<file path="src/rtl/oam_dma_controller_if.sv">
// oam_dma_controller_if: CPU-side request, DMA source-bus and PPU OAM write signals of the sprite DMA engine
interface oam_dma_controller_if;
  logic [15:0] cpu_addr;
  logic [7:0] cpu_data_out;
  logic cpu_rw_n;
  logic [7:0] bus_data_in;
  logic cpu_halt;
  logic dma_active;
  logic [15:0] bus_addr;
  logic bus_rden;
  logic oam_wren;
  logic [7:0] oam_addr;
  logic [7:0] oam_data;
  modport master (
    output cpu_addr, cpu_data_out, cpu_rw_n, bus_data_in,
    input cpu_halt, dma_active, bus_addr, bus_rden, oam_wren, oam_addr, oam_data
  );
  modport slave (
    input cpu_addr, cpu_data_out, cpu_rw_n, bus_data_in,
    output cpu_halt, dma_active, bus_addr, bus_rden, oam_wren, oam_addr, oam_data
  );
endinterface

</file>
<file path="src/rtl/oam_dma_controller.sv">
// oam_dma_controller: $4014 sprite DMA, copies one CPU page into PPU OAM with 2A03 halt/align timing
module oam_dma_controller #(
  parameter logic [15:0] DMA_REG_ADDR = 16'h4014,
  parameter int XFER_LEN = 256
) (
  input logic CLK,
  input logic RESET_n,
  input logic ENABLE,
  oam_dma_controller_if.slave bus
);
  typedef enum logic [2:0] {IDLE, HALT, ALIGN, READ, WRITE} state_t;
  localparam logic [7:0] LAST = 8'(XFER_LEN - 1);
  state_t state, nxt;
  logic [7:0] page, idx, idx_nxt;
  logic parity;
  logic trigger;
  assign trigger = state == IDLE && !bus.cpu_rw_n && bus.cpu_addr == DMA_REG_ADDR;
  always_comb begin
    nxt = state;
    idx_nxt = idx;
    case (state)
      IDLE: nxt = trigger ? HALT : IDLE;
      HALT: nxt = parity ? READ : ALIGN;
      ALIGN: nxt = READ;
      READ: nxt = WRITE;
      WRITE: begin
        nxt = idx == LAST ? IDLE : READ;
        idx_nxt = idx == LAST ? 8'h0 : idx + 8'h1;
      end
      default: nxt = IDLE;
    endcase
  end
  // outputs are registered from the next state; oam_data doubles as the read-data latch
  always_ff @(posedge CLK or negedge RESET_n)
    if (!RESET_n) begin
      state <= IDLE;
      page <= 8'h0;
      idx <= 8'h0;
      parity <= 1'b0;
      bus.cpu_halt <= 1'b0;
      bus.dma_active <= 1'b0;
      bus.bus_rden <= 1'b0;
      bus.bus_addr <= 16'h0;
      bus.oam_wren <= 1'b0;
      bus.oam_addr <= 8'h0;
      bus.oam_data <= 8'h0;
    end else if (ENABLE) begin
      state <= nxt;
      idx <= idx_nxt;
      parity <= ~parity;
      if (trigger) page <= bus.cpu_data_out;
      bus.cpu_halt <= nxt != IDLE;
      bus.dma_active <= nxt inside {ALIGN, READ, WRITE};
      bus.bus_rden <= nxt == READ;
      bus.bus_addr <= nxt == READ ? {page, idx_nxt} : 16'h0;
      bus.oam_wren <= nxt == WRITE;
      bus.oam_addr <= nxt == WRITE ? idx : 8'h0;
      bus.oam_data <= nxt == WRITE ? bus.bus_data_in : 8'h0;
    end
endmodule
</file>
<file path="src/flat_wrapper.sv">
// flat-port wrapper written by rule: the top's interface ports become plain ports
module oam_dma_controller_flat 
#(
  parameter logic [15:0] DMA_REG_ADDR = 16'h4014,
  parameter int XFER_LEN = 256
)
  (CLK, RESET_n, ENABLE, bus_cpu_addr, bus_cpu_data_out, bus_cpu_rw_n, bus_bus_data_in, bus_cpu_halt, bus_dma_active, bus_bus_addr, bus_bus_rden, bus_oam_wren, bus_oam_addr, bus_oam_data);
  oam_dma_controller_if bus_i ();
  input logic CLK;
  input logic RESET_n;
  input logic ENABLE;
  input wire logic [$bits(bus_i.cpu_addr)-1:0] bus_cpu_addr;
  input wire logic [$bits(bus_i.cpu_data_out)-1:0] bus_cpu_data_out;
  input wire logic [$bits(bus_i.cpu_rw_n)-1:0] bus_cpu_rw_n;
  input wire logic [$bits(bus_i.bus_data_in)-1:0] bus_bus_data_in;
  output wire logic [$bits(bus_i.cpu_halt)-1:0] bus_cpu_halt;
  output wire logic [$bits(bus_i.dma_active)-1:0] bus_dma_active;
  output wire logic [$bits(bus_i.bus_addr)-1:0] bus_bus_addr;
  output wire logic [$bits(bus_i.bus_rden)-1:0] bus_bus_rden;
  output wire logic [$bits(bus_i.oam_wren)-1:0] bus_oam_wren;
  output wire logic [$bits(bus_i.oam_addr)-1:0] bus_oam_addr;
  output wire logic [$bits(bus_i.oam_data)-1:0] bus_oam_data;
  assign bus_i.cpu_addr = bus_cpu_addr;
  assign bus_i.cpu_data_out = bus_cpu_data_out;
  assign bus_i.cpu_rw_n = bus_cpu_rw_n;
  assign bus_i.bus_data_in = bus_bus_data_in;
  assign bus_cpu_halt = bus_i.cpu_halt;
  assign bus_dma_active = bus_i.dma_active;
  assign bus_bus_addr = bus_i.bus_addr;
  assign bus_bus_rden = bus_i.bus_rden;
  assign bus_oam_wren = bus_i.oam_wren;
  assign bus_oam_addr = bus_i.oam_addr;
  assign bus_oam_data = bus_i.oam_data;
  oam_dma_controller #(.DMA_REG_ADDR(DMA_REG_ADDR), .XFER_LEN(XFER_LEN)) u_core (.CLK(CLK), .RESET_n(RESET_n), .ENABLE(ENABLE), .bus(bus_i));
endmodule
</file>
<file path="config.mk">
export PLATFORM = ihp-sg13g2
export DESIGN_NAME = oam_dma_controller_flat
export DESIGN_NICKNAME = d
export VERILOG_FILES = /design/src/rtl/oam_dma_controller_if.sv /design/src/rtl/oam_dma_controller.sv /design/src/flat_wrapper.sv
export SDC_FILE = /design/constraint.sdc
export NUM_CORES = 1
export LEC_CHECK = 0
export BUFFER_PORTS_ARGS = -buffer_cell sg13g2_buf_2
export CORE_MARGIN = 20
export CORE_UTILIZATION = 49
export CTS_BUF_LIST = sg13g2_buf_4
export DETAILED_ROUTE_END_ITERATION = 10
export PLACE_DENSITY = 0.79
export SLEW_MARGIN = 20
export SYNTH_ARGS = -nofsm -noshare
export SYNTH_HDL_FRONTEND = slang
export SYNTH_SLANG_ARGS = --single-unit
export TNS_END_PERCENT = 5
</file>
<file path="constraint.sdc">
create_clock -name CLK -period 1.1 [get_ports CLK]
set_input_delay 0.055 -clock CLK [delete_from_list [all_inputs] [get_ports CLK]]
set_output_delay 0.055 -clock CLK [all_outputs]
set_load 0.005 [all_outputs]
</file>
==> reports/summary.txt, run 1 <==
Status: complete, no violations
Hold Crit Class: in -> reg
TNS Setup: 0 ns
Xor/xnor cell area share of the yosys netlist: 4.816%
Vias in the first global route: 2030
Synth Instances: 234
Worst vdd rail ir drop: 9.789 mV
Routed wl Metal3: 4.072 mm
RR Endpoint: u_core.bus.bus_addr[3]
Fillers: 440
Startpoint Class: flip-flop
Worst-Skew Late Latency: 0.23 ns
CP Class: reg -> reg
Post-synth top area cell: dfrbpq_1
Reg2reg start: u_core.idx[6]
TritonCTS buffer count: 9
Sequential Area: 2698 um2
Max-cap violations: 0
First-pass detailed-route iteration total: 4
Hold path start: bus_bus_data_in[2]
Highest Clock Rate: 0.9303 GHz
Initial core utilization: 52.18%
Crit path time final: 1.075 ns
Area growth, synth to finish: 27.81%
Slew margin rel.: 90.44%
Dpl hpwl: 7.189 mm
Final setup fails: 0
Hold Vio Cnt, Final: 0
CTS tree: done
Final Routed Wirelength: 9.336 mm
Main combinational cell family by area after synthesis: simple AND/OR/NAND/NOR gates
Sw Ratio: 22.53%
Crit. End Element: flip-flop
N_taps: 0
Critical Path Fanout Max: 7
Reg2Reg Setup Slack: 0.03 ns
Buffers on Ports: 71
Clock H-tree levels: 3
Synth top area cells: dfrbpq_1 (60%), a22oi_1 (4.1%), nand2_1 (3.7%)
Compound-Gate Fraction of Synth Area: 11.62%
Pins Over Slew Limit: 0
Hold EP: u_core.bus.oam_data[2]
Reg2reg path depth: 5
CP required: 1.20 ns
Post-synth top area share: 59.60%
Syn Area/Cell: 19.32 um2
Synth top cells by count: dfrbpq_1 (55), inv_1 (23), nand2_1 (23), a22oi_1 (17), o21ai_1 (14)
Static leakage: 0.2121 uW
Layout Nets: 395
Power Density: 905.0 nW/um2
Wire length on Metal2: 5.027 mm
GR Util All Layers: 6.758%
Die Span Y: 136.1 um
WL per Instance: 26.08 um
Sequential area share after synthesis: 59.60%
Top-Level Pins: 72
GRT overflow: 0
DR iter-0 viols: 142
Netlist cell types: 32
Yosys warnings: 1
Synth Cell Area: 4521 um2
Clock share of power: 13.3%
Metal4 wire len: 230 um
Die ar.: 18510 um2
Core ar.: 8666 um2
FF+latch count, synth: 55
Pint: 4051 uW
Inserted Diodes: 0
First-pass GRT wire length: 13.54 mm
Synth Flop Type: dfrbpq_1
Share of layout cells above drive strength 1: 31.01%
Top-count cell post-synth: dfrbpq_1
Largest net degree at the start of global routing: 9
Max-fanout violation count: 0
ANT nets after route: 0
Combinational share of power: 23.1%
Clock skew: 0.004483 ns
RePlAce Congestion: 0.5512
Vias post-DR: 2108
Proportion of synthesized area in mux cells: 3.211%
Switching component of the power: 1178 uW
Fin crit share: 97.72%
Syn Nets: 270
Multi-input combinational cell area: 1544 um2
Antenna violations before repair: 0
CTS clk-pin slew, worst paths: 0.05 ns
RSZ-0062 raised after global routing: true
Hold Path Cell Cnt: 3
Vias per inst: 5.888
Clock root buffer: buf_4
Data arrival time of the critical path: 1.17 ns
Simple-gate area share of the yosys netlist: 13.44%
# clock sinks: 55
Final hold slack: 0.006200 ns
Die X: 136.1 um
Power Total: 5230 uW
Reg power frac: 63.6%
Worst slew pin tran: 0.2397 ns
DRC violations left: 0
Row cnt: 24
Deepest clock path buffer count: 2
-- cells in the final DEF (no fill, tap or decap), types with 3 or more instances in the layout --
master	instances
a22oi_1	17
nor4_2	3
nand2_1	21
nor3_1	3
dfrbpq_1	53
xnor2_1	9
dlygate4sd3_1	10
buf_8	5
inv_1	24
nand4_1	5
a21oi_1	4
a21o_1	3
buf_2	80
o21ai_1	14
mux2_1	8
nand3_1	5
nor2_1	11
nand2b_1	3
buf_1	33
nor2_2	3
xor2_1	6
a221oi_1	8
buf_4	10
nor4_1	3
-- layout make-up --
class	count	share of cell area, %
multi-input cells	139	26.72
inverters	25	2.418
clock buffers	9	2.261
repair buffers	129	21.82
clock inverters	1	0.09419
flip-flops and latches	55	46.69
-- power by group through the flow --
stage               Clock [uW]  Combinational, uW  Sequential [uW]
finish                     695               1210             3330
global route               775               1320             3350
CTS                        720               1120             3320
detailed placement           0               1100             3360
global placement             0               1080             3350
floorplan                    0                564             3370
-- registers in the layout, summed over array words and instances (netlist names) --
name                   cells
u_core.parity              1
u_core.state               3
u_core.bus.bus_addr       16
u_core.bus.oam_data        8
u_core.page                8
u_core.bus.dma_active      1
u_core.bus.cpu_halt        1
u_core.idx                 8
u_core.bus.bus_rden        1
u_core.bus.oam_addr        8
-- worst max-delay path: stages (launching register included) --
cell and delay [ns]:
dfrbpq_1 0.19, and4_2 0.19, nand3_1 0.14, buf_2 0.13, a21oi_2 0.16, a221oi_1 0.14
-- per-stage QoR --
step | setup slack (ns) | instances | util [%] | cell area (um2)
after detailed placement | 0.02799 | 334 | 62.17 | 5387
final | 0.02510 | 358 | 66.69 | 5779
after global routing | -0.04991 | 358 | 66.69 | 5779
after global placement | 0.04578 | 334 | 62.17 | 5387
after floorplan | 0.01526 | 234 | - | 4531
after CTS | 0.01090 | 348 | 64.41 | 5581
-- layer usage --
metal / part of all wire, % / up-vias / track usage, %
Metal4: 2.5 / 2 / 0
Metal2: 54 / 954 / 17.44
Metal3: 44 / 51 / 10.43
Metal1: - / 1101 / -
Metal5: 0.064 / - / 0
-- kinds of logic after synthesis --
logic type	count (synthesis)
AO/OA/AOI/OAI	48
AND/OR/NAND/NOR	68
multiplexers	8
XOR/XNOR	15
buffers and inverters	40
flip-flops	55
-- what timing repair did --
| item | CTS | global route |
|---|---|---|
| resized for setup | 1 | 16 |
| hold buffers | 3 | 7 |
| setup buffers | 1 | 3 |
| endpoints found under the hold margin | 3 | 7 |
| setup endpoints to repair | 1 | 27 |
| pin swaps | 3 | 8 |
-- worst max-delay path by stage --
stage,endpoint,cells after the start,from,slack [ns]
final,u_core.bus.bus_addr[3],5,u_core.idx[6],0.03
after global routing,u_core.bus.bus_addr[12],6,u_core.state[0],-0.05
after CTS,u_core.bus.bus_addr[3],5,u_core.idx[6],0.01
after floorplan,u_core.page[7],6,u_core.state[1],0.02
after global placement,u_core.bus.bus_addr[12],5,u_core.idx[5],0.05
after detailed placement,u_core.bus.bus_addr[6],5,u_core.idx[5],0.03
(Power assumes the default switching activity.)
==> run 2: changes to the inputs <==
- MAX_ROUTING_LAYER: unset -> Metal4
==> run 2 against run 1 <==
Effect of this change: core utilization is the same; total power barely moved; largest power group unchanged; global-route usage increased by 2.6 points; highest routed layer is now Metal4; first-iteration DRC count shrank 9.9%; via count down 1.0%; clock-buffer cell count is the same; non-clock buffer count is the same; combinational power about the same; routed wire length decreased by 0.14%; sequential cell count did not move.
==> reports/summary.txt, run 2 (synthesized netlist as in run 1, its figures left out) <==
First-pass GRT wire length: 13.56 mm
Worst slew pin tran: 0.2429 ns
Inserted Diodes: 0
Largest net degree at the start of global routing: 9
Worst Path Buf+Inv: 1
Clock H-tree levels: 3
DR iter-0 viols: 128
Reg2reg path depth: 5
TNS Setup: 0 ns
Final setup fails: 0
Critical path depth in cells: 5
Buffers on Ports: 71
Reg2Reg Setup Slack: 0.03 ns
Core ar.: 8666 um2
Max-fanout violation count: 0
Layout Nets: 395
Share of layout cells above drive strength 1: 31.01%
Fillers: 440
Multi-input combinational cell area: 1544 um2
Hold Vio Cnt, Final: 0
Placed cells: 334
Fin crit share: 97.47%
Critical Path Fanout Max: 5
Static leakage: 0.2121 uW
Slew margin rel.: 90.31%
Most frequent cells in the layout: buf_2 (80), dfrbpq_1 (53), buf_1 (33)
Die Span Y: 136.1 um
Dpl hpwl: 7.189 mm
Top-Level Pins: 72
Routing usage on Metal4: 0%
GR Util All Layers: 9.391%
Vias per inst: 5.827
Crit. End Element: flip-flop
Max-cap violations: 0
Worst path max stage delay: 0.19 ns
Metal2 Use GR: 17.42%
GRT overflow: 0
GRT Metal3 Usage: 10.43%
Clock root buffer: buf_4
TritonCTS buffer count: 9
Die X: 136.1 um
Hold Crit Class: in -> reg
Highest Clock Rate: 0.9327 GHz
Power Density: 905.7 nW/um2
Crit path time final: 1.072 ns
Crit path from: u_core.idx[0]
Die ar.: 18510 um2
GRT busiest layer: Metal2
Final Routed Wirelength: 9.323 mm
Largest Register: u_core.bus.bus_addr
Clock skew: 0.003269 ns
Vias post-DR: 2086
CP Class: reg -> reg
Reg2reg start: u_core.idx[0]
Initial core utilization: 52.18%
Row cnt: 24
Pins Over Slew Limit: 0
CTS tree: done
CTS clk-pin slew, worst paths: 0.05 ns
Crit path to: u_core.bus.bus_addr[6]
Worst vdd rail ir drop: 9.820 mV
# clock sinks: 55
Vias in the first global route: 2030
Most common cell after layout, fill and taps aside: buf_2
Worst-Skew Late Latency: 0.23 ns
RR Endpoint: u_core.bus.bus_addr[6]
RSZ-0062 raised after global routing: true
WL per Instance: 26.04 um
CP max stage cell: dfrbpq_1
Deepest clock path buffer count: 2
First-pass detailed-route iteration total: 4
CP cell instances: buf_1 -> nand3_1 -> nor4_2 -> xnor2_1 -> a221oi_1
DRC violations left: 0
Finished Layout Cells: 358
RePlAce Congestion: 0.6873
Startpoint Class: flip-flop
Max reg flops: 16
CP required: 1.19 ns
Area growth, synth to finish: 27.81%
ANT nets after route: 0
Sequential Area: 2698 um2
Status: complete, no violations
Worst path top cell family by delay: simple AND/OR/NAND/NOR gates
Antenna violations before repair: 0
N_taps: 0
Data arrival time of the critical path: 1.16 ns
run 2: area by class of cell:
| class | instances | area share [%] |
|---|---|---|
| inverter | 25 | 2.418 |
| sequential | 55 | 46.69 |
| multi-input combinational | 139 | 26.72 |
| clock buffer | 9 | 2.261 |
| clock inverter | 1 | 0.09419 |
| timing repair buffer | 129 | 21.82 |
run 2: how the worst min path moves through the flow:
stage | startpoint | endpoint | slack, ns | cells after the start
floorplan | RESET_n | u_core.bus.bus_addr[0] | 0.15 | 0
global placement | bus_bus_data_in[5] | u_core.bus.oam_data[5] | 0.23 | 3
detailed placement | bus_bus_data_in[5] | u_core.bus.oam_data[5] | 0.24 | 3
CTS | bus_cpu_data_out[1] | u_core.page[1] | 0.0004 | 2
global route | bus_cpu_data_out[6] | u_core.page[6] | 0.001 | 2
finish | bus_bus_data_in[2] | u_core.bus.oam_data[2] | 0.005 | 3
run 2: timing repair:
item / 4_1_cts / 5_1_grt
gates cloned: 0 / 0
setup endpoints to repair: 1 / 27
pin swaps: 3 / 8
resized for setup: 1 / 16
hold buffers: 3 / 7
endpoints found under the hold margin: 3 / 7
setup buffers: 1 / 3
run 2: report_power, final:
group | total, uW | internal [uW] | switching, uW
combinational | 1210 | 545 | 667
clock | 696 | 304 | 391
sequential | 3330 | 3200 | 124
total | 5230 | 4050 | 1180
run 2: metal layers:
layer	vias to the layer above	part of all wire (%)	wire length, um
Metal2	943	54	5004
Metal1	1098	-	-
Metal3	45	44	4072
Metal5	-	0	0
Metal4	0	2.6	246
run 2: metrics by stage:
step	cell area, um2	total power, uW	setup slack (ns)	utilization, %	hold WS [ns]
floorplan	4531	3938	0.01526	-	0.1520
global placement	5387	4427	0.04578	62.17	0.2324
detailed placement	5387	4463	0.02799	62.17	0.2394
CTS	5581	5160	0.01090	64.41	0.0003637
global route	5779	5446	-0.04960	66.69	0.001065
finish	5779	5234	0.02783	66.69	0.005224
run 2: worst reg2reg max path: stages (launching register included):
cell and delay [ns]:
dfrbpq_1 0.19, buf_1 0.16, nand3_1 0.18, nor4_2 0.14, xnor2_1 0.11, a221oi_1 0.15
==> run 3: changes to the inputs <==
- CORE_UTILIZATION: 49 -> 30
- PLACE_DENSITY: 0.79 -> unset
==> run 3 against run 2 <==
Effect of this change: core utilization shrank 26 points; routed wire length up 4.5%; non-clock buffer count is 6 higher; clock-buffer cell count did not move; critical endpoint is now u_core.page[0]; the run now ends with negative setup slack unresolved; global-route usage down 2.4 points; largest power group unchanged.
==> reports/summary.txt, run 3 (synthesized netlist as in run 1, its figures left out) <==
Worst vdd rail ir drop: 15.36 mV
Data arrival time of the critical path: 1.22 ns
Initial core utilization: 31.52%
Status: complete, but fails checks
Final Routed Wirelength: 9.741 mm
Largest Register: u_core.bus.bus_addr
Highest Clock Rate: 0.9071 GHz
CTS clk-pin slew, worst paths: 0.05 ns
Clock H-tree levels: 3
Final setup fails: 1
Worst slew pin tran: 0.2178 ns
CP required: 1.22 ns
Hold Path Cell Cnt: 3
Share of layout cells above drive strength 1: 30.49%
TritonCTS buffer count: 9
CTS tree: done
Final WS setup: -0.002381 ns
Critical Path Fanout Max: 8
Static leakage: 0.5676 uW
Vias post-DR: 2070
Inserted Diodes: 0
Fin util: 40.67%
Worst-Skew Late Latency: 0.24 ns
Dpl hpwl: 7.401 mm
Crit path time final: 1.102 ns
Worst path max stage delay: 0.21 ns
WL per Instance: 26.76 um
Power Total: 5266 uW
Power Density: 902.8 nW/um2
Vias in the first global route: 2176
Worst Path Buf+Inv: 1
Crit. End Element: flip-flop
RR Endpoint: u_core.page[0]
ANT nets after route: 0
Most common cell after layout, fill and taps aside: buf_2
Clock root buffer: buf_4
Most frequent cells in the layout: buf_2 (83), dfrbpq_1 (54), buf_1 (32)
# clock sinks: 55
GRT overflow: 0
Worst path top cell family by delay: simple AND/OR/NAND/NOR gates
Hold Vio Cnt, Final: 0
RePlAce Congestion: 0.7020
Max-fanout violation count: 0
N_taps: 0
Max reg flops: 16
Hold Crit Class: in -> reg
Pins Over Slew Limit: 0
Hold EP: u_core.bus.oam_data[1]
Die X: 162.8 um
Startpoint Class: flip-flop
Reg2reg path depth: 5
CP Class: reg -> reg
Row cnt: 31
CP cell instances: or2_2 -> nor4_2 -> and4_1 -> buf_8 -> mux2_1
Area growth, synth to finish: 29.01%
Core ar.: 14340 um2
DR iter-0 viols: 60
Die Span Y: 162.8 um
Failing checks: negative setup slack
Reg2reg start: u_core.state[0]
Die ar.: 26490 um2
Clock skew: 0.004163 ns
Max-cap violations: 0
Vias per inst: 5.687
Deepest clock path buffer count: 2
Reg2Reg Setup Slack: -0.002 ns
Buffers on Ports: 71
Largest net degree at the start of global routing: 9
GR Util All Layers: 6.954%
First-pass detailed-route iteration total: 4
Top-Level Pins: 72
Antenna violations before repair: 0
First-pass GRT wire length: 14.57 mm
Fin crit share: 100.2%
Slew margin rel.: 91.32%
Layout Nets: 401
CP max stage cell: and4_1
RSZ-0062 raised after global routing: true
Hold path start: bus_bus_data_in[1]
DRC violations left: 0
[run 3: cell type report]
cell class / count / area [um2]
multi-input cells: 139 / 1540
fillers: 869 / 8510
flip-flops and latches: 55 / 2696
inverters: 25 / 139.7
repair buffers: 135 / 1321
clock buffers: 9 / 130.6
clock inverters: 1 / 5.443
[run 3: worst max-delay path by stage]
stage / start / end / slack (ns) / cells past startpoint
after floorplan: u_core.state[1] / u_core.page[7] / 0.02 / 6
after global routing: u_core.state[0] / u_core.page[0] / -0.05 / 5
final: u_core.state[0] / u_core.page[0] / -0.002 / 5
after detailed placement: u_core.state[2] / u_core.page[2] / 0.01 / 5
after global placement: u_core.idx[5] / u_core.bus.bus_addr[7] / 0.04 / 5
after CTS: u_core.state[0] / u_core.page[0] / -0.006 / 5
[run 3: power by group]
group / internal (uW) / switching, uW / total (uW)
Combinational: 577 / 650 / 1230
Clock: 304 / 409 / 714
Sequential: 3200 / 123 / 3320
[run 3: what timing repair did]
action / in CTS / in global routing
setup buffers: 1 / 3
pin swaps: 0 / 8
hold buffers: 13 / 2
gates resized for setup: 0 / 13
endpoints found under the setup margin: 5 / 31
endpoints found under the hold margin: 13 / 2
cloned: 0 / 0
[run 3: metrics by stage]
step / hold slack, ns / worst slack [ns] / instances / TNS, ns / area, um2
3_5_place_dp: 0.2377 / 0.01112 / 335 / 0 / 5354
5_1_grt: 0.0006990 / -0.05078 / 364 / -0.5810 / 5833
3_3_place_gp: 0.2386 / 0.03663 / 335 / 0 / 5354
4_1_cts: 0.002148 / -0.006345 / 359 / -0.006345 / 5710
6_report: 0.007998 / -0.002381 / 364 / -0.002381 / 5833
2_1_floorplan: 0.1520 / 0.01526 / 234 / 0 / 4531
[run 3: worst min-delay path, delay by kind of cell]
kind / cells / cell delay (ns)
AOI/OAI and AO/OA: 1 / 0.06
buffers and inverters: 2 / 0.10
[run 3: routing by layer]
metal | up-vias | track usage [%] | routed length (um)
Metal5 | - | - | 0
Metal4 | 0 | 0 | 189
Metal3 | 34 | 8.267 | 4548
Metal2 | 921 | 12.19 | 5003
Metal1 | 1115 | - | -
